Note: the PDK is modified. The flow below ran on IHP SG13G2 with a modified .lib file, in which the cells' delays, pin capacitances and power were randomly rescaled. The results are therefore not those of the original IHP SG13G2. The other PDK files (.lef, .gds, wire RC) are unchanged.

==> src/rtl/register_scoreboard_pkg.sv <==
// Shared decode-stage types for the register write-pending scoreboard.
package id_stage_params;
    localparam int SCOREBOARD_COUNT_WIDTH = 2;
    localparam int SCOREBOARD_MAX         = 3;
    localparam int NUM_REGS               = 32;

    typedef logic [4:0]                        RegisterAddress;
    typedef logic [SCOREBOARD_COUNT_WIDTH-1:0] ScoreboardCount;

    // r0 is hardwired zero, so it never carries a pending write.
    function automatic logic tracked(input RegisterAddress address);
        return address != 5'd0;
    endfunction
endpackage

==> src/rtl/register_scoreboard_counter.sv <==
// One saturating in-flight write counter for a single GPR.
module scoreboard_counter #(
    parameter int COUNT_WIDTH   = 2,
    parameter int MAX_IN_FLIGHT = 3
) (
    input  logic                   clock,
    input  logic                   reset,
    input  logic                   inc,
    input  logic                   dec,
    input  logic                   clear,
    output logic [COUNT_WIDTH-1:0] count,
    output logic                   at_max,
    output logic                   underflow
);
    localparam logic [COUNT_WIDTH-1:0] MAX_COUNT = COUNT_WIDTH'(MAX_IN_FLIGHT);

    // Simultaneous issue and retire cancel; the ends of the range hold rather than wrap.
    always_ff @(posedge clock) begin
        if (reset || clear)
            count <= '0;
        else if (inc && !dec && count != MAX_COUNT)
            count <= count + COUNT_WIDTH'(1);
        else if (dec && !inc && count != '0)
            count <= count - COUNT_WIDTH'(1);
    end

    assign at_max    = count == MAX_COUNT;
    assign underflow = dec && count == '0;
endmodule

==> src/rtl/register_scoreboard.sv <==
// Per-GPR write-pending scoreboard and decode issue interlock.
module register_scoreboard
    import id_stage_params::*;
#(
    parameter int MAX_IN_FLIGHT = SCOREBOARD_MAX,
    parameter int COUNT_WIDTH   = SCOREBOARD_COUNT_WIDTH
) (
    input  logic           clock,
    input  logic           reset,
    input  RegisterAddress source1_address,
    input  logic           source1_used,
    input  RegisterAddress source2_address,
    input  logic           source2_used,
    input  logic           dest_write,
    input  RegisterAddress dest_address,
    input  logic           issue_fire,
    input  logic           retire_valid,
    input  RegisterAddress retire_address,
    input  logic           flush,
    output logic           ready_go,
    output logic           stall_source1,
    output logic           stall_source2,
    output logic [4:0]     in_flight_total,
    output logic           underflow_error
);
    logic [NUM_REGS-1:0][COUNT_WIDTH-1:0] counts;
    logic [NUM_REGS-1:0]                  at_max_vec;
    logic [NUM_REGS-1:0]                  underflow_vec;
    logic                                 full_stall;

    assign counts[0]        = '0;
    assign at_max_vec[0]    = 1'b0;
    assign underflow_vec[0] = 1'b0;

    for (genvar i = 1; i < NUM_REGS; i++) begin : g_reg
        scoreboard_counter #(
            .COUNT_WIDTH  (COUNT_WIDTH),
            .MAX_IN_FLIGHT(MAX_IN_FLIGHT)
        ) u_counter (
            .clock    (clock),
            .reset    (reset),
            .inc      (issue_fire && dest_write && dest_address == RegisterAddress'(i)),
            .dec      (retire_valid && retire_address == RegisterAddress'(i)),
            .clear    (flush),
            .count    (counts[i]),
            .at_max   (at_max_vec[i]),
            .underflow(underflow_vec[i])
        );
    end

    // Hazards look at registered counts only: a retire this cycle releases next cycle.
    assign stall_source1 = source1_used && tracked(source1_address) && counts[source1_address] != '0;
    assign stall_source2 = source2_used && tracked(source2_address) && counts[source2_address] != '0;
    assign full_stall    = dest_write && at_max_vec[dest_address];
    assign ready_go      = !(stall_source1 || stall_source2 || full_stall);

    always_comb begin
        in_flight_total = '0;
        for (int i = 1; i < NUM_REGS; i++)
            in_flight_total = in_flight_total + 5'(counts[i] != '0);
    end

    always_ff @(posedge clock) begin
        if (reset)
            underflow_error <= 1'b0;
        else if (|underflow_vec)
            underflow_error <= 1'b1;
    end
endmodule
==> config.mk <==
export PLATFORM = ihp-sg13g2
export DESIGN_NAME = register_scoreboard
export DESIGN_NICKNAME = d
export VERILOG_FILES = /design/src/rtl/register_scoreboard_pkg.sv /design/src/rtl/register_scoreboard_counter.sv /design/src/rtl/register_scoreboard.sv
export SDC_FILE = /design/constraint.sdc
export NUM_CORES = 1
export LEC_CHECK = 0
export ABC_AREA = 1
export BUFFER_PORTS_ARGS = -buffer_cell sg13g2_buf_2
export CAP_MARGIN = 20
export CORE_MARGIN = 20
export CORE_UTILIZATION = 47
export DETAILED_ROUTE_END_ITERATION = 16
export LIB_FILES = /design/modified/sg13g2_stdcell_typ_1p20V_25C.lib
export MAX_ROUTING_LAYER = Metal4
export PLACE_DENSITY = 0.63
export SETUP_SLACK_MARGIN = 0.1
export SLEW_MARGIN = 40
export SYNTH_ARGS = -nofsm -noshare
export SYNTH_HDL_FRONTEND = slang
export SYNTH_SLANG_ARGS = --single-unit
==> constraint.sdc <==
create_clock -name clock -period 1.9 [get_ports clock]
set_input_delay 0.38 -clock clock [delete_from_list [all_inputs] [get_ports clock]]
set_output_delay 0.38 -clock clock [all_outputs]
set_load 0.02 [all_outputs]
==> ihp-sg13g2_excerpts/config.mk <==
# From ihp-sg13g2/config.mk (excerpt)
# The design's config.mk overrides what is set with ?=.
export DONT_USE_CELLS += \
sg13g2_lgcp_1 \
sg13g2_sighold \
sg13g2_slgcp_1 \
sg13g2_dfrbp_2
export CORE_MARGIN ?= 17.5
export PLACE_DENSITY ?= 0.65
export MIN_ROUTING_LAYER    ?= Metal2
export MAX_ROUTING_LAYER    ?= Metal5
==> ihp-sg13g2_excerpts/tech.lef <==
# From ihp-sg13g2/lef/sg13g2_tech.lef (excerpt)
LAYER Metal1
  TYPE ROUTING ;
  DIRECTION HORIZONTAL ;
  PITCH 0.42 ;
  WIDTH 0.16 ;
END Metal1
LAYER Metal2
  TYPE ROUTING ;
  DIRECTION VERTICAL ;
  PITCH 0.48 ;
  WIDTH 0.20 ;
END Metal2
LAYER Metal3
  TYPE ROUTING ;
  DIRECTION HORIZONTAL ;
  PITCH 0.42 ;
  WIDTH 0.20 ;
END Metal3
LAYER Metal4
  TYPE ROUTING ;
  DIRECTION VERTICAL ;
  PITCH 0.48 ;
  WIDTH 0.20 ;
END Metal4
LAYER Metal5
  TYPE ROUTING ;
  DIRECTION HORIZONTAL ;
  PITCH 0.42 ;
  WIDTH 0.20 ;
END Metal5
# From ihp-sg13g2/lef/sg13g2_stdcell.lef (excerpt)
SITE CoreSite
  CLASS CORE ;
  SIZE 0.48 BY 3.78 ;
END CoreSite
==> ihp-sg13g2_excerpts/setRC.tcl <==
# From ihp-sg13g2/setRC.tcl (excerpt)
# Resistance in kohm and capacitance in pF, per um of wire. Final timing uses extracted values instead.
set_layer_rc -layer Metal2 -resistance 2.53519E-03 -capacitance 1.69121E-04
set_layer_rc -layer Metal3 -resistance 1.54329E-03 -capacitance 1.82832E-04
set_layer_rc -layer Metal4 -resistance 6.31424E-04 -capacitance 1.66454E-04
set_layer_rc -layer Metal5 -resistance 6.84051E-04 -capacitance 8.57431E-05
set_wire_rc -signal -resistance 2.07259E-03 -capacitance 1.73072E-04
set_wire_rc -clock -resistance 2.48603E-03 -capacitance 1.44812E-04
==> ihp-sg13g2_excerpts/modified/cells.lib <==
/* Modified .lib (not the original IHP SG13G2 values) */
/* An excerpt, not the whole library; the values are the modified ones that the flow read. It holds,
   for a selection of cell families, the type with the most total area after synthesis of run 1.
   Some cells of the worst setup path after layout of run 1 are included. Delay tables are given for
   some arcs of that path, cut to the rows and columns near its slews and loads. Of an arc's
   conditions, only those that set its delay on the path are kept. The other tables are samples, cut
   to their first index points. Other cells, attributes and tables are omitted. */
/* /design/modified/sg13g2_stdcell_typ_1p20V_25C.lib (modified) */
library (sg13g2_stdcell_typ_1p20V_25C) {
  delay_model : table_lookup;
  capacitive_load_unit (1,pf);
  leakage_power_unit : "1pW";
  time_unit : "1ns";
  voltage_unit : "1V";
  input_threshold_pct_fall : 50;
  input_threshold_pct_rise : 50;
  nom_voltage : 1.2;
  output_threshold_pct_fall : 50;
  output_threshold_pct_rise : 50;
  slew_lower_threshold_pct_fall : 20;
  slew_lower_threshold_pct_rise : 20;
  slew_upper_threshold_pct_fall : 80;
  slew_upper_threshold_pct_rise : 80;
  power_lut_template (POWER_7x7ds1) {
    variable_1 : input_transition_time;
    variable_2 : total_output_net_capacitance;
  }
  lu_table_template (TIMING_DELAY_7x7ds1) {
    variable_1 : input_net_transition;
    variable_2 : total_output_net_capacitance;
  }
  power_lut_template (passive_POWER_7x1ds1) {
    variable_1 : input_transition_time;
  }
  cell (sg13g2_a21oi_1) {
    area : 9.072;
    cell_leakage_power : 76.6996;
    pin (Y) {
      direction : "output";
      function : "!((A1*A2)+B1)";
      max_capacitance : 0.3;
    }
    pin (A1) {
      direction : "input";
      capacitance : 0.0029235;
    }
    pin (A2) {
      direction : "input";
      capacitance : 0.00295801;
    }
    pin (B1) {
      direction : "input";
      capacitance : 0.00279194;
    }
  }
  cell (sg13g2_a21oi_2) {
    area : 14.5152;
    pin (Y) {
      direction : "output";
      function : "!((A1*A2)+B1)";
      max_capacitance : 0.6;
      timing () {
        related_pin : "B1";
        timing_sense : negative_unate;
        timing_type : combinational;
        when : "(A1 * !A2)";
        cell_fall (TIMING_DELAY_7x7ds1) {
          index_1 ("0.0186, 0.0966");
          index_2 ("0.001, 0.0468, 0.078");
          values ( \
            "0.0166337, 0.0613451, 0.0900708", \
            "0.0327538, 0.09959, 0.130823" \
          );
        }
      }
    }
    pin (A1) {
      direction : "input";
      capacitance : 0.00563865;
    }
    pin (A2) {
      direction : "input";
      capacitance : 0.00589787;
    }
    pin (B1) {
      direction : "input";
      capacitance : 0.00547091;
    }
  }
  cell (sg13g2_and2_1) {
    area : 9.072;
    cell_leakage_power : 198.158;
    pin (X) {
      direction : "output";
      function : "(A*B)";
      max_capacitance : 0.3;
      timing () {
        related_pin : "A";
        timing_sense : positive_unate;
        timing_type : combinational;
        cell_rise (TIMING_DELAY_7x7ds1) {
          index_1 ("0.0186, 0.0966, 0.174");
          index_2 ("0.001, 0.0234");
          values ( \
            "0.0616567, 0.125626", \
            "0.0915931, 0.156468", \
            "0.111238, 0.176881" \
          );
        }
      }
    }
    pin (A) {
      direction : "input";
      capacitance : 0.00292394;
    }
    pin (B) {
      direction : "input";
      capacitance : 0.00291654;
    }
  }
  cell (sg13g2_buf_1) {
    area : 7.2576;
    cell_leakage_power : 136.793;
    pin (X) {
      direction : "output";
      function : "A";
      max_capacitance : 0.3;
      timing () {
        related_pin : "A";
        timing_sense : positive_unate;
        timing_type : combinational;
        cell_rise (TIMING_DELAY_7x7ds1) {
          index_1 ("0.0186, 0.0966");
          index_2 ("0.001, 0.0234");
          values ( \
            "0.0680902, 0.157982", \
            "0.113675, 0.204442" \
          );
        }
      }
    }
    pin (A) {
      direction : "input";
      capacitance : 0.00194652;
    }
  }
  cell (sg13g2_dfrbpq_1) {
    area : 48.9888;
    cell_leakage_power : 336.941;
    pin (Q) {
      direction : "output";
      function : "IQ";
      max_capacitance : 0.3;
    }
    pin (CLK) {
      direction : "input";
      capacitance : 0.0026312;
      internal_power () {
        rise_power (passive_POWER_7x1ds1) {
          index_1 ("0.0186, 0.0966, 0.174");
          values ( \
            "0.0182272, 0.0175898, 0.0176334" \
          );
        }
      }
    }
    pin (D) {
      direction : "input";
      capacitance : 0.00134864;
    }
    pin (RESET_B) {
      direction : "input";
      capacitance : 0.00483233;
    }
    ff (IQ,IQN) {
      clear : "RESET_B'";
      clocked_on : "CLK";
      next_state : "D";
    }
  }
  cell (sg13g2_dfrbpq_2) {
    area : 50.8032;
    pin (Q) {
      direction : "output";
      function : "IQ";
      max_capacitance : 0.6;
      timing () {
        related_pin : "CLK";
        timing_sense : non_unate;
        timing_type : rising_edge;
        cell_fall (TIMING_DELAY_7x7ds1) {
          index_1 ("0.0186, 0.0966");
          index_2 ("0.001, 0.0468");
          values ( \
            "0.151784, 0.208544", \
            "0.185979, 0.242673" \
          );
        }
      }
    }
    pin (CLK) {
      direction : "input";
      capacitance : 0.00264011;
    }
    pin (D) {
      direction : "input";
      capacitance : 0.00135212;
    }
    pin (RESET_B) {
      direction : "input";
      capacitance : 0.00487418;
    }
    ff (IQ,IQN) {
      clear : "RESET_B'";
      clocked_on : "CLK";
      next_state : "D";
    }
  }
  cell (sg13g2_inv_1) {
    area : 5.4432;
    cell_leakage_power : 63.6332;
    pin (Y) {
      direction : "output";
      function : "!(A)";
      max_capacitance : 0.3;
    }
    pin (A) {
      direction : "input";
      capacitance : 0.00243733;
    }
  }
  cell (sg13g2_inv_4) {
    area : 10.8864;
    pin (Y) {
      direction : "output";
      function : "!(A)";
      max_capacitance : 1.2;
      timing () {
        related_pin : "A";
        timing_sense : negative_unate;
        timing_type : combinational;
        cell_fall (TIMING_DELAY_7x7ds1) {
          index_1 ("0.0186, 0.0966");
          index_2 ("0.001, 0.0936");
          values ( \
            "0.0191922, 0.0850949", \
            "0.0377368, 0.138859" \
          );
        }
      }
    }
    pin (A) {
      direction : "input";
      capacitance : 0.00953793;
    }
  }
  cell (sg13g2_nand2_1) {
    area : 7.2576;
    cell_leakage_power : 93.4324;
    pin (Y) {
      direction : "output";
      function : "!(A*B)";
      max_capacitance : 0.3;
      internal_power () {
        related_pin : "B";
        rise_power (POWER_7x7ds1) {
          index_1 ("0.0186, 0.0966");
          index_2 ("0.001, 0.0234, 0.039");
          values ( \
            "0.00164961, 0.00177438, 0.00175351", \
            "0.0015206, 0.00165926, 0.00166365" \
          );
        }
      }
    }
    pin (A) {
      direction : "input";
      capacitance : 0.00239532;
    }
    pin (B) {
      direction : "input";
      capacitance : 0.00247184;
    }
  }
  cell (sg13g2_nand2b_2) {
    area : 14.5152;
    pin (Y) {
      direction : "output";
      function : "!(!A_N*B)";
      max_capacitance : 0.6;
      timing () {
        related_pin : "B";
        timing_sense : negative_unate;
        timing_type : combinational;
        cell_fall (TIMING_DELAY_7x7ds1) {
          index_1 ("0.0186, 0.0966");
          index_2 ("0.001, 0.0468");
          values ( \
            "0.0200724, 0.0942401", \
            "0.0354403, 0.124374" \
          );
        }
      }
    }
    pin (A_N) {
      direction : "input";
      capacitance : 0.00182573;
    }
    pin (B) {
      direction : "input";
      capacitance : 0.004661;
    }
  }
  cell (sg13g2_nor2_1) {
    area : 7.2576;
    cell_leakage_power : 95.362;
    pin (Y) {
      direction : "output";
      function : "!(A+B)";
      max_capacitance : 0.3;
      internal_power () {
        related_pin : "B";
        rise_power (POWER_7x7ds1) {
          index_1 ("0.0186, 0.0966, 0.174");
          index_2 ("0.001, 0.0234");
          values ( \
            "0.00236173, 0.00280347", \
            "0.00227354, 0.00253567", \
            "0.00243646, 0.00251228" \
          );
        }
      }
    }
    pin (A) {
      direction : "input";
      capacitance : 0.00316231;
    }
    pin (B) {
      direction : "input";
      capacitance : 0.00303582;
    }
  }
  cell (sg13g2_nor2_2) {
    area : 10.8864;
    pin (Y) {
      direction : "output";
      function : "!(A+B)";
      max_capacitance : 0.3;
      timing () {
        related_pin : "A";
        timing_sense : negative_unate;
        timing_type : combinational;
        cell_rise (TIMING_DELAY_7x7ds1) {
          index_1 ("0.0186, 0.0966");
          index_2 ("0.001, 0.0234");
          values ( \
            "0.0279702, 0.0754041", \
            "0.044537, 0.0971976" \
          );
        }
      }
    }
    pin (A) {
      direction : "input";
      capacitance : 0.00603545;
    }
    pin (B) {
      direction : "input";
      capacitance : 0.00582849;
    }
  }
  cell (sg13g2_o21ai_1) {
    area : 9.072;
    cell_leakage_power : 101.312;
    pin (Y) {
      direction : "output";
      function : "!((A1+A2)*B1)";
      max_capacitance : 0.3;
      timing () {
        related_pin : "A1";
        timing_sense : negative_unate;
        timing_type : combinational;
        cell_rise (TIMING_DELAY_7x7ds1) {
          index_1 ("0.0186, 0.0966");
          index_2 ("0.001, 0.0234");
          values ( \
            "0.0634994, 0.212446", \
            "0.0905809, 0.24323" \
          );
        }
      }
    }
    pin (A1) {
      direction : "input";
      capacitance : 0.00310183;
    }
    pin (A2) {
      direction : "input";
      capacitance : 0.00307335;
    }
    pin (B1) {
      direction : "input";
      capacitance : 0.00295286;
    }
  }
  cell (sg13g2_tiehi) {
    area : 7.2576;
    cell_leakage_power : 59.2274;
    pin (L_HI) {
      direction : "output";
      function : "1";
    }
  }
  cell (sg13g2_xnor2_1) {
    area : 14.5152;
    cell_leakage_power : 138.285;
    pin (Y) {
      direction : "output";
      function : "!(A^B)";
      max_capacitance : 0.3;
      timing () {
        related_pin : "B";
        timing_sense : positive_unate;
        timing_type : combinational;
        when : "A";
        cell_fall (TIMING_DELAY_7x7ds1) {
          index_1 ("0.0186, 0.0966");
          index_2 ("0.001, 0.0234");
          values ( \
            "0.0877667, 0.199092", \
            "0.126829, 0.241098" \
          );
        }
      }
    }
    pin (A) {
      direction : "input";
      capacitance : 0.00618397;
    }
    pin (B) {
      direction : "input";
      capacitance : 0.00559714;
    }
  }
}
# results with the modified .lib
* The excerpt's cells in the synthesized netlist of run 1
** Instances and area
- dfrbpq_1 :: number 63, area of all instances 3086.3 µm²
- nor2_1 :: number 183, area of all instances 1328.1 µm²
- nand2_1 :: number 152, area of all instances 1103.2 µm²
- inv_1 :: number 151, area of all instances 821.9 µm²
- a21oi_1 :: number 59, area of all instances 535.2 µm²
- o21ai_1 :: number 36, area of all instances 326.6 µm²
- nor2_2 :: number 13, area of all instances 141.5 µm²
- and2_1 :: number 14, area of all instances 127.0 µm²
- buf_1 :: number 17, area of all instances 123.4 µm²
- xnor2_1 :: number 7, area of all instances 101.6 µm²
- nand2b_2 :: number 5, area of all instances 72.6 µm²
- inv_4 :: number 3, area of all instances 32.7 µm²
- a21oi_2 :: number 2, area of all instances 29.0 µm²
- tiehi :: number 1, area of all instances 7.3 µm²
- other types (16) :: number 356, area of all instances 3564.0 µm²
- total :: number 1062, area of all instances 11400.4 µm²

* Slew, load and delay along the final worst setup path of run 1
With extracted wires. A load is pins plus wire; the timer also models wire resistance, so a delay can differ from the table's value at that load.
** Start of the path
- Kind :: register -> output
- Clock arrival at the launching flip-flop :: 0.3950 ns
** Arc by arc
- dfrbpq_2 :: timing arc CLK to Q, edges rise to fall, wire delay to the input 0.0000 ns, input slew 0.0396 ns, fanout 2, load 0.0133 pF, cell delay 0.1761 ns
- nor2_2 :: timing arc A to Y, edges fall to rise, wire delay to the input 0.0002 ns, input slew 0.0305 ns, fanout 3, load 0.0205 pF, cell delay 0.0724 ns
- inv_4 :: timing arc A to Y, edges rise to fall, wire delay to the input 0.0003 ns, input slew 0.0711 ns, fanout 2, load 0.0082 pF, cell delay 0.0386 ns
- nand2_2 :: timing arc A to Y, edges fall to rise, wire delay to the input 0.0001 ns, input slew 0.0249 ns, fanout 3, load 0.0132 pF, cell delay 0.0292 ns
- nand2_2 :: timing arc A to Y, edges rise to fall, wire delay to the input 0.0001 ns, input slew 0.0305 ns, fanout 1, load 0.0052 pF, cell delay 0.0295 ns
- nand2_2 :: timing arc A to Y, edges fall to rise, wire delay to the input 0.0000 ns, input slew 0.0216 ns, fanout 2, load 0.0072 pF, cell delay 0.0220 ns
- nand3_1 :: timing arc B to Y, edges rise to fall, wire delay to the input 0.0001 ns, input slew 0.0217 ns, fanout 5, load 0.0237 pF, cell delay 0.1397 ns
- inv_4 :: timing arc A to Y, edges fall to rise, wire delay to the input 0.0003 ns, input slew 0.1539 ns, fanout 1, load 0.0064 pF, cell delay 0.0506 ns
- a21oi_2 :: timing arc B1 to Y, edges rise to fall, wire delay to the input 0.0001 ns, input slew 0.0422 ns, fanout 2, load 0.0174 pF, cell delay 0.0398 ns
- xnor2_1 :: timing arc B to Y, edges fall to fall, wire delay to the input 0.0004 ns, input slew 0.0614 ns, fanout 3, load 0.0122 pF, cell delay 0.1653 ns
- inv_2 :: timing arc A to Y, edges fall to rise, wire delay to the input 0.0001 ns, input slew 0.1202 ns, fanout 3, load 0.0130 pF, cell delay 0.0737 ns
- nand2b_2 :: timing arc B to Y, edges rise to fall, wire delay to the input 0.0001 ns, input slew 0.0583 ns, fanout 1, load 0.0061 pF, cell delay 0.0370 ns
- [... 3 more ...]
- inv_2 :: timing arc A to Y, edges rise to fall, wire delay to the input 0.0001 ns, input slew 0.0315 ns, fanout 1, load 0.0050 pF, cell delay 0.0298 ns
- nand2_2 :: timing arc A to Y, edges fall to rise, wire delay to the input 0.0000 ns, input slew 0.0188 ns, fanout 2, load 0.0076 pF, cell delay 0.0220 ns
- nand3b_1 :: timing arc B to Y, edges rise to fall, wire delay to the input 0.0001 ns, input slew 0.0228 ns, fanout 3, load 0.0123 pF, cell delay 0.0923 ns
- nand3_1 :: timing arc A to Y, edges fall to rise, wire delay to the input 0.0001 ns, input slew 0.0901 ns, fanout 3, load 0.0118 pF, cell delay 0.0630 ns
- nand3_1 :: timing arc A to Y, edges rise to fall, wire delay to the input 0.0001 ns, input slew 0.0514 ns, fanout 2, load 0.0075 pF, cell delay 0.0698 ns
- nor2b_2 :: timing arc B_N to Y, edges fall to fall, wire delay to the input 0.0001 ns, input slew 0.0635 ns, fanout 2, load 0.0094 pF, cell delay 0.0725 ns
- nand2_2 :: timing arc A to Y, edges fall to rise, wire delay to the input 0.0001 ns, input slew 0.0231 ns, fanout 3, load 0.0100 pF, cell delay 0.0253 ns
- buf_1 :: timing arc A to X, edges rise to rise, wire delay to the input 0.0001 ns, input slew 0.0277 ns, fanout 1, load 0.0059 pF, cell delay 0.0932 ns
- nand2_2 :: timing arc B to Y, edges rise to fall, wire delay to the input 0.0000 ns, input slew 0.0459 ns, fanout 2, load 0.0122 pF, cell delay 0.0490 ns
- nand2_2 :: timing arc A to Y, edges fall to rise, wire delay to the input 0.0001 ns, input slew 0.0353 ns, fanout 1, load 0.0055 pF, cell delay 0.0230 ns
- nand2_2 :: timing arc A to Y, edges rise to fall, wire delay to the input 0.0000 ns, input slew 0.0190 ns, fanout 1, load 0.0080 pF, cell delay 0.0315 ns
- buf_8 :: timing arc A to X, edges fall to fall, wire delay to the input 0.0001 ns, input slew 0.0273 ns, fanout 1, load 0.0224 pF, cell delay 0.1023 ns
** End of the path
- Data arrival time :: 2.0845 ns
- Required time :: 1.5200 ns
- Path slack :: -0.5645 ns

# results with the modified .lib
==> flow_metrics.py, run 1 <==
metrics = {
    "layout": {
        "fin_area_um2": 14460,
        "fin_util_pct": 61.50,
        "num_antenna_cells": 0,
        "drive_gt1_share_pct": 15.05,
        "final_cells": 1329,
        "final_nets": 1344,
        "area_growth_pct": 26.85,
    },
    "clock_tree": {
        "cts_max_level": 4,
        "cts_made_buffers": 17,
        "clk_pin_slew_ns": 0.04,
        "cts_hold_buf": 0,
        "cts_tree": "built",
        "cts.sinks": 63,
        "clk_latency_ns": 0.40,
        "cts-root-buf": "buf_8",
        "ctsLongestPathBuffers": 2,
    },
    "global_route": {
        "grt_use_metal3_pct": 18.11,
        "grt-ovfl-total": 0,
        "grt_pass1_wl_um": 47150,
        "grt_max_degree": 17,
        "track_usage_pct": 14.95,
        "grt_pass1_vias": 7574,
        "use_metal2_pct": 25.24,
        "grt_use_metal4_pct": 0.5523,
        "grt_antenna_before_repair": 0,
        "grt_most_used_layer": "Metal2",
    },
    "timing": {
        "rsz0062_at_grt": "yes",
        "fin_skew_ns": 0.008300,
        "whs_ns": 0.1095,
        "slew-limit-headroom_pct": 88.49,
        "setup_violations": 6,
        "period_minus_slack_ns": 2.465,
        "maxClockFrequency_mhz": 405.8,
        "worst_pin_slew_ns": 0.2886,
        "fin_crit_sh_pct": 129.7,
        "drv_fanout": 1,
        "finalMaxSlewViolations": 0,
        "fin_setup_tns_ns": -2.658,
        "hold_violations": 0,
        "worst_slack_ns": -0.5645,
    },
    "critical_path": {
        "crit_required_ns": 1.52,
        "crit_path_end_kind": "primary output",
        "critPathMostFrequentCell": "nand2_2",
        "startpoint_type": "flop",
        "cp_top_family": "simple AND/OR/NAND/NOR gates",
        "path_class": "reg -> out",
        "critPathMaxFanout": 5,
        "cp.arrival_ns": 2.08,
        "crit_slowest_cell": "dfrbpq_2",
        "cp_slowest_stage_delay_ns": 0.18,
        "path_buf_inv": 6,
    },
    "place": {
        "dp_slack_ns": -0.1829,
        "place_area_um2": 13050,
        "dp_cells": 1284,
        "numPortBuffers": 36,
        "dp_hpwl_um": 25570,
        "gp_congestion": 0.6578,
    },
    "floorplan": {
        "initial_core_util_pct": 48.49,
        "core_um2": 23510,
        "die_area_um2": 38320,
        "die_h_um": 195.8,
        "nWellTaps": 0,
        "ios": 37,
        "rows": 40,
        "die_w_um": 195.8,
    },
    "synth": {
        "yosys.area.top_type_share_pct": 27.07,
        "synth_warnings": 1,
        "synth_top_flop_cell": "dfrbpq_1",
        "synthSimpleGateAreaFrac_pct": 47.36,
        "synth_cells": 1062,
        "yosysTopAreaCell": "dfrbpq_1",
        "ys_types": 30,
        "ys_top_cells_by_area": "dfrbpq_1 27%, nor2_1 12%, nand2_1 9.7%",
        "synth-seq-cells": 63,
        "synth_comb_area_leader": "simple AND/OR/NAND/NOR gates",
        "yosys-mux-area-fraction_pct": 0,
        "synthXorXnorAreaFrac_pct": 1.273,
        "syn_area_um2": 11400,
        "synth_compound_area_share_pct": 14.20,
        "yosysSeqAreaShare_pct": 27.07,
        "syn_avg_cell_area_um2": 10.74,
    },
    "pwr": {
        "p_per_area_nw_per_um2": 342.0,
        "leakagePower_nw": 635.8,
        "power_mw": 4.946,
        "vdd_drop_max_v": 0.01160,
    },
    "drt": {
        "drt_iter0_drc": 532,
        "viasPerCell": 5.843,
        "ant_nets": 0,
        "dr.pass1.iters": 5,
        "vias": 7766,
        "routedWlPerCell_um": 23.08,
        "drc": 0,
        "routed_wl_um": 30670,
    },
    "status": {
        "status": "finished with violations",
        "failed_checks": "fanout limit, setup timing",
    },
    "min_path": {
        "hp-class": "in -> reg",
    },
    "flow_run": {
        "drv_cap": 0,
    },
}
## what timing repair did
action / in CTS / in global routing
setup buffers: 7 / 6
resized for setup: 71 / 21
pin swaps: 19 / 12
setup endpoints to repair: 8 / 8
## synth_stat cells (all sizes together), types with 12 or more instances
library cell	instances
nand2	179
nor2	196
dfrbpq	63
a21o	12
nand3	103
a221oi	15
nor2b	38
nor3	74
buf	20
o21ai	36
a22oi	33
nand2b	21
and2	14
a21oi	61
inv	167
## routing by layer
metal	vias to the layer above	wire [um]
Metal1	3986	-
Metal2	3468	14300
Metal5	-	0
Metal4	0	2305
Metal3	312	14060
## final timing paths
path,startpoint,endpoint,slack [ns],depth (start not counted)
worst max-delay path,g_reg[11].u_counter.count[0],in_flight_total[4],-0.56,26
worst min-delay path,reset,underflow_error,0.11,2
worst max register to register,g_reg[24].u_counter.count[1],underflow_error,0.81,9
worst min register to register,g_reg[16].u_counter.count[0],g_reg[16].u_counter.count[0],0.27,2
## logic make-up after synthesis
logic type                Yosys count
other                               1
xor gates and xnor gates           10
buffers and inverters             187
and+or+nand+nor                   644
DFF                                63
AOI/OAI and AO/OA                 157
## cell type report
cell class / count / area [um^2]
Clock buffer: 31 / 851.0
Clock inverter: 1 / 5.443
Fill cell: 1427 / 9052
Inverter: 167 / 988.8
Multi-Input combinational cell: 811 / 7310
Sequential cell: 63 / 3104
Tie cell: 63 / 457.2
Timing Repair Buffer: 193 / 1745
## state kept, by name, indices dropped and copies added (netlist names)
signal             flops
g.u_counter.count     62
underflow_error        1
## layout by cell type (no fill, tap or decap), drive strengths merged
cell type	count
inv	168
buf	224
xor2	3
nand4	7
a21oi	61
nor2b	38
xnor2	7
nor2	196
nand3	103
and3	4
nand2	179
a221oi	15
a22oi	33
tiehi	63
and2	14
a21o	12
nor3	74
dfrbpq	63
nor4	5
o21ai	36
nand2b	21
nand3b	3
## report_power, final
group          switching (mW)  internal [mW]  total (mW)
Sequential            0.00227           2.96        2.96
Combinational           0.168         0.0867       0.255
Clock                   0.520           1.21        1.73
Power figures use the tool's default switching activity.
==> inputs of run 2 (changes only) <==
CTS_BUF_LIST = sg13g2_buf_8   (was not set)
RECOVER_POWER = 50   (was not set)
# results with the modified .lib
==> run 2 against run 1 <==
  * The flow still finishes with violations (fanout limit, setup timing)
  * Worst hold slack improved by 0.11 ns
  * Global-route usage fell by 0.19 points
  * Total power fell by 14%
  * Critical path depth rose by 2
==> flow_metrics.py, run 2 (synthesis gave the netlist of run 1 again) <==
metrics = {
    "layout": {
        "top_regs": "g.u_counter.count x62, underflow_error x1",
        "fillCellCount": 1466,
        "num_antenna_cells": 0,
        "final_cell_mix": "172 x nor2_1, 156 x inv_1, 142 x nand2_1, 142 x buf_1, 103 x nand3_1",
        "final_common_cell": "nor2_1",
        "top_register": "g.u_counter.count",
        "seqCellArea_um2": 3097,
        "final_nets": 1339,
        "largest_register_ffs": 62,
        "area_growth_pct": 22.31,
        "multiInputGateArea_um2": 7276,
        "drive_gt1_share_pct": 13.29,
    },
    "timing": {
        "hold_violations": 0,
        "whs_ns": 0.2149,
        "worst_pin_slew_ns": 0.2943,
        "finalMaxSlewViolations": 0,
        "period_minus_slack_ns": 2.377,
        "setup_violations": 5,
        "slew-limit-headroom_pct": 88.26,
        "worst_slack_ns": -0.4767,
        "maxClockFrequency_mhz": 420.7,
        "fin_crit_sh_pct": 125.1,
        "fin_skew_ns": 0.01302,
        "drv_fanout": 1,
        "rsz0062_at_grt": "yes",
    },
    "status": {
        "failed_checks": "fanout limit, setup timing",
        "status": "finished with violations",
    },
    "global_route": {
        "grt_pass1_vias": 7529,
        "grt_pass1_wl_um": 46710,
        "grt_antenna_before_repair": 0,
        "grt_max_degree": 17,
        "track_usage_pct": 14.76,
        "grt-ovfl-total": 0,
    },
    "min_path": {
        "hp-class": "in -> reg",
    },
    "critical_path": {
        "rr_startpoint": "g_reg[27].u_counter.count[0]",
        "cp.arrival_ns": 2.00,
        "critPathMostFrequentCell": "nand2_2",
        "cp-startpoint": "g_reg[11].u_counter.count[0]",
        "cp-endpoint": "in_flight_total[4]",
        "reg2reg_to": "underflow_error",
        "cp_slowest_stage_delay_ns": 0.18,
        "crit_path_end_kind": "primary output",
        "critical_path_depth": 28,
        "crit_slowest_cell": "dfrbpq_2",
        "cp_top_family": "simple AND/OR/NAND/NOR gates",
        "crit_required_ns": 1.52,
        "critPathMaxFanout": 5,
        "rr_worst_depth": 8,
        "startpoint_type": "flop",
        "r2r_slack_ns": 0.88,
        "path_buf_inv": 5,
        "path_class": "reg -> out",
    },
    "floorplan": {
        "die_w_um": 195.8,
        "rows": 40,
        "nWellTaps": 0,
        "initial_core_util_pct": 48.49,
        "die_area_um2": 38320,
        "ios": 37,
        "die_h_um": 195.8,
        "core_um2": 23510,
    },
    "drt": {
        "viasPerCell": 5.785,
        "dr.pass1.iters": 5,
        "ant_nets": 0,
        "drc": 0,
        "routed_wl_um": 30330,
        "vias": 7659,
        "routedWlPerCell_um": 22.91,
        "drt_iter0_drc": 524,
    },
    "clock_tree": {
        "cts_max_level": 4,
        "ctsLongestPathBuffers": 2,
        "clk_latency_ns": 0.33,
        "cts_tree": "built",
        "cts.sinks": 63,
        "clk_pin_slew_ns": 0.04,
        "cts-root-buf": "buf_8",
        "cts_made_buffers": 17,
    },
    "pwr": {
        "p_per_area_nw_per_um2": 305.2,
        "vdd_drop_max_v": 0.007444,
        "power_mw": 4.256,
        "leakagePower_nw": 650.6,
    },
    "place": {
        "dp_slack_ns": -0.1829,
        "numPortBuffers": 36,
        "dp_hpwl_um": 25570,
        "gp_congestion": 0.6578,
    },
    "flow_run": {
        "drv_cap": 0,
    },
}
run 2: cell count changes in the layout (fill, tap and decap cells not counted), moves of 3 or more:
cell,previous run,this run
dfrbpq_2,10,6
inv_2,23,19
inv_1,138,156
buf_2,37,32
buf_8,18,31
buf_1,153,142
buf_16,16,0
nand2_2,40,37
nor2_1,169,172
nor2_2,27,24
nand2_1,139,142
dfrbpq_1,53,57
run 2: power breakdown:
group	internal, mW	switching (mW)
Combinational	0.0845	0.166
Sequential	2.96	0.00211
Clock	0.612	0.430
Total	3.66	0.598
run 2: worst min path at each step:
| stage | startpoint | end | slack (ns) | cells after the start |
|---|---|---|---|---|
| finish | reset | underflow_error | 0.21 | 2 |
| detailed placement | g_reg[6].u_counter.count[1] | g_reg[6].u_counter.count[1] | 0.26 | 2 |
| CTS | reset | underflow_error | 0.18 | 2 |
| global placement | g_reg[12].u_counter.count[0] | g_reg[12].u_counter.count[0] | 0.26 | 2 |
| global route | reset | underflow_error | 0.18 | 2 |
| floorplan | g_reg[1].u_counter.count[1] | g_reg[1].u_counter.count[1] | 0.24 | 2 |
run 2: through the flow:
step	std cells	utilization [%]	instance area [um^2]	TNS [ns]
6_report	1324	59.31	13950	-2.158
5_1_grt	1324	59.31	13950	-3.387
4_1_cts	1320	58.94	13860	-2.231
3_5_place_dp	1284	55.49	13050	-0.6384
3_3_place_gp	1284	55.49	13050	-0.3789
2_1_floorplan	1124	-	11870	0
run 2: timing repair:
action | 4_1_cts | 5_1_grt
resized for setup | 58 | 13
setup buffers | 4 | 4
pin swaps | 14 | 9
hold buffers | 0 | 0
endpoints found under the setup margin | 8 | 8
run 2: layer usage:
metal | global-route usage (%) | vias to the layer above | routed length (um)
Metal1 | - | 3972 | -
Metal2 | 25.05 | 3439 | 14340
Metal3 | 17.99 | 248 | 13980
Metal4 | 0.2877 | 0 | 2011
Metal5 | - | - | 0
run 2: worst register-to-register path, stage delays in order, from the launching register on:
cell and delay (ns):
dfrbpq_1 0.18, nor2_2 0.03, buf_2 0.10, buf_1 0.14
a21o_1 0.11, a221oi_1 0.07, nand4_1 0.13, nor3_1 0.11
nor2_1 0.03
run 2: area by class of cell:
class,instances,share of cell area (%)
Multi-Input combinational cell,811,52.17
Sequential cell,63,22.21
Timing Repair Buffer,188,11.84
Inverter,167,7.039
Tie cell,63,3.279
Clock buffer,17,2.875
Clock inverter,15,0.5855
==> inputs of run 3 (changes only) <==
CAP_MARGIN = 15   (was 20)
RECOVER_POWER = not set   (was 50)
# results with the modified .lib
==> run 3 against run 2 <==
  * The flow still finishes with violations (fanout limit, setup timing)
  * First-iteration DRC count increased by 0.19%
  * Register-to-register slack about the same
  * Worst hold slack got worse by 0.016 ns
  * Non-clock buffer count unchanged
  * Clock skew decreased by 0.0016 ns
  * Setup slack about the same
  * Via count increased by 0.33%
  * Sequential share of layout area about the same
  * Critical endpoint unchanged
  * Largest cell class unchanged
  * Highest routed layer unchanged
==> flow_metrics.py, run 3 (synthesis gave the netlist of run 1 again) <==
metrics = {
    "status": {
        "status": "finished with violations",
        "failed_checks": "fanout limit, setup timing",
    },
    "critical_path": {
        "cp_top_family": "simple AND/OR/NAND/NOR gates",
        "startpoint_type": "flop",
        "crit_slowest_cell": "dfrbpq_2",
        "cp.arrival_ns": 2.00,
        "path_buf_inv": 5,
        "cp_slowest_stage_delay_ns": 0.18,
        "path_class": "reg -> out",
        "critPathMaxFanout": 5,
        "crit_path_end_kind": "primary output",
        "crit_required_ns": 1.52,
        "critPathMostFrequentCell": "nand2_2",
    },
    "pwr": {
        "combPwrFrac_pct": 5.9,
        "p_seq_share_pct": 69.6,
        "p_per_area_nw_per_um2": 305.1,
        "power_mw": 4.258,
        "switching_share_pct": 14.05,
        "clkPwrFrac_pct": 24.5,
        "vdd_drop_max_v": 0.007493,
        "leakagePower_nw": 650.7,
        "p_int_mw": 3.659,
        "p_switching_mw": 0.5983,
    },
    "layout": {
        "final_common_cell": "nor2_1",
        "final_nets": 1339,
        "largest_register_ffs": 62,
        "num_antenna_cells": 0,
        "final_cells": 1324,
        "fin_area_um2": 13960,
        "fillCellCount": 1464,
        "top_register": "g.u_counter.count",
        "final_cell_mix": "172 x nor2_1, 156 x inv_1, 142 x nand2_1",
        "seqCellArea_um2": 3097,
        "area_growth_pct": 22.41,
        "drive_gt1_share_pct": 13.75,
        "multiInputGateArea_um2": 7276,
        "top_regs": "g.u_counter.count x62, underflow_error x1",
        "fin_util_pct": 59.35,
    },
    "timing": {
        "drv_fanout": 1,
        "fin_crit_sh_pct": 125.1,
        "fin_skew_ns": 0.01137,
        "worst_pin_slew_ns": 0.2854,
        "maxClockFrequency_mhz": 420.8,
        "setup_violations": 5,
        "rsz0062_at_grt": "yes",
        "period_minus_slack_ns": 2.377,
        "slew-limit-headroom_pct": 88.62,
        "hold_violations": 0,
        "finalMaxSlewViolations": 0,
        "worst_slack_ns": -0.4767,
    },
    "clock_tree": {
        "cts_tree": "built",
        "clk_latency_ns": 0.33,
        "ctsLongestPathBuffers": 2,
        "cts.sinks": 63,
        "clk_pin_slew_ns": 0.04,
        "cts_made_buffers": 17,
        "cts_max_level": 4,
        "cts-root-buf": "buf_8",
    },
    "global_route": {
        "grt-ovfl-total": 0,
        "grt_pass1_vias": 7529,
        "track_usage_pct": 14.76,
        "grt_max_degree": 17,
        "grt_pass1_wl_um": 46710,
        "grt_antenna_before_repair": 0,
    },
    "drt": {
        "ant_nets": 0,
        "drt_iter0_drc": 525,
        "top_layer_used": "Metal4",
        "dr.pass1.iters": 5,
        "drc": 0,
        "vias": 7684,
        "wl_metal4_um": 2170,
        "viasPerCell": 5.804,
        "metal3_length_um": 14000,
        "routedWlPerCell_um": 22.90,
        "routed_wl_um": 30320,
        "drt-metal2-wl_um": 14150,
    },
    "floorplan": {
        "die_h_um": 195.8,
        "core_um2": 23510,
        "die_area_um2": 38320,
        "initial_core_util_pct": 48.49,
        "rows": 40,
        "die_w_um": 195.8,
        "nWellTaps": 0,
        "ios": 37,
    },
    "flow_run": {
        "drv_cap": 0,
    },
    "place": {
        "dp_slack_ns": -0.1829,
        "numPortBuffers": 36,
        "dp_hpwl_um": 25570,
        "place_area_um2": 13050,
        "gp_congestion": 0.6578,
        "dp_cells": 1284,
    },
    "min_path": {
        "hp-class": "in -> reg",
    },
}
==> run 3: changes by cell type in the layout (fill, tap and decap cells not counted) <==
cell	before	now
buf_1	142	136
buf_2	32	38
==> run 3: power by group through the flow <==
| stage | registers (mW) | logic (mW) | clock network [mW] |
|---|---|---|---|
| 6_report | 2.96 | 0.252 | 1.04 |
| 5_1_grt | 2.96 | 0.279 | 1.12 |
| 4_1_cts | 2.96 | 0.241 | 1.06 |
| 3_5_place_dp | 3.00 | 0.230 | 0 |
| 3_3_place_gp | 3.00 | 0.230 | 0 |
| 2_1_floorplan | 3.00 | 0.141 | 0 |
==> run 3: routing by layer <==
layer / track usage [%] / vias to the layer above
Metal5: - / -
Metal4: 0.2877 / 0
Metal3: 17.99 / 295
Metal2: 25.05 / 3420
Metal1: - / 3969
==> run 3: through the flow <==
step | TNS [ns] | hold slack, ns
2_1_floorplan | 0 | 0.2415
6_report | -2.167 | 0.1992
4_1_cts | -2.231 | 0.1813
3_5_place_dp | -0.6384 | 0.2630
3_3_place_gp | -0.3789 | 0.2572
5_1_grt | -3.368 | 0.1681
==> run 3: repair_timing <==
item | 4_1_cts | 5_1_grt
endpoints found under the setup margin | 8 | 8
setup buffers | 4 | 4
resized for setup | 58 | 13
hold buffers | 0 | 0
pin swaps | 14 | 9
==> run 3: layout make-up <==
cell class,instances,area share (%)
multi-input cells,811,52.13
flip-flops and latches,63,22.19
repair buffers,188,11.91
inverters,167,7.033
tie cells,63,3.276
clock buffers,17,2.873
clock inverters,15,0.5850
==> run 3: path summary, 6_finish.rpt <==
path                            slack [ns]                          end  cells past startpoint                         start
worst max-delay path                 -0.48           in_flight_total[4]                     28  g_reg[11].u_counter.count[0]
worst max register to register        0.88              underflow_error                      8   g_reg[8].u_counter.count[0]
worst min register to register        0.27  g_reg[6].u_counter.count[1]                      2   g_reg[6].u_counter.count[1]
worst min-delay path                  0.20              underflow_error                      2                         reset
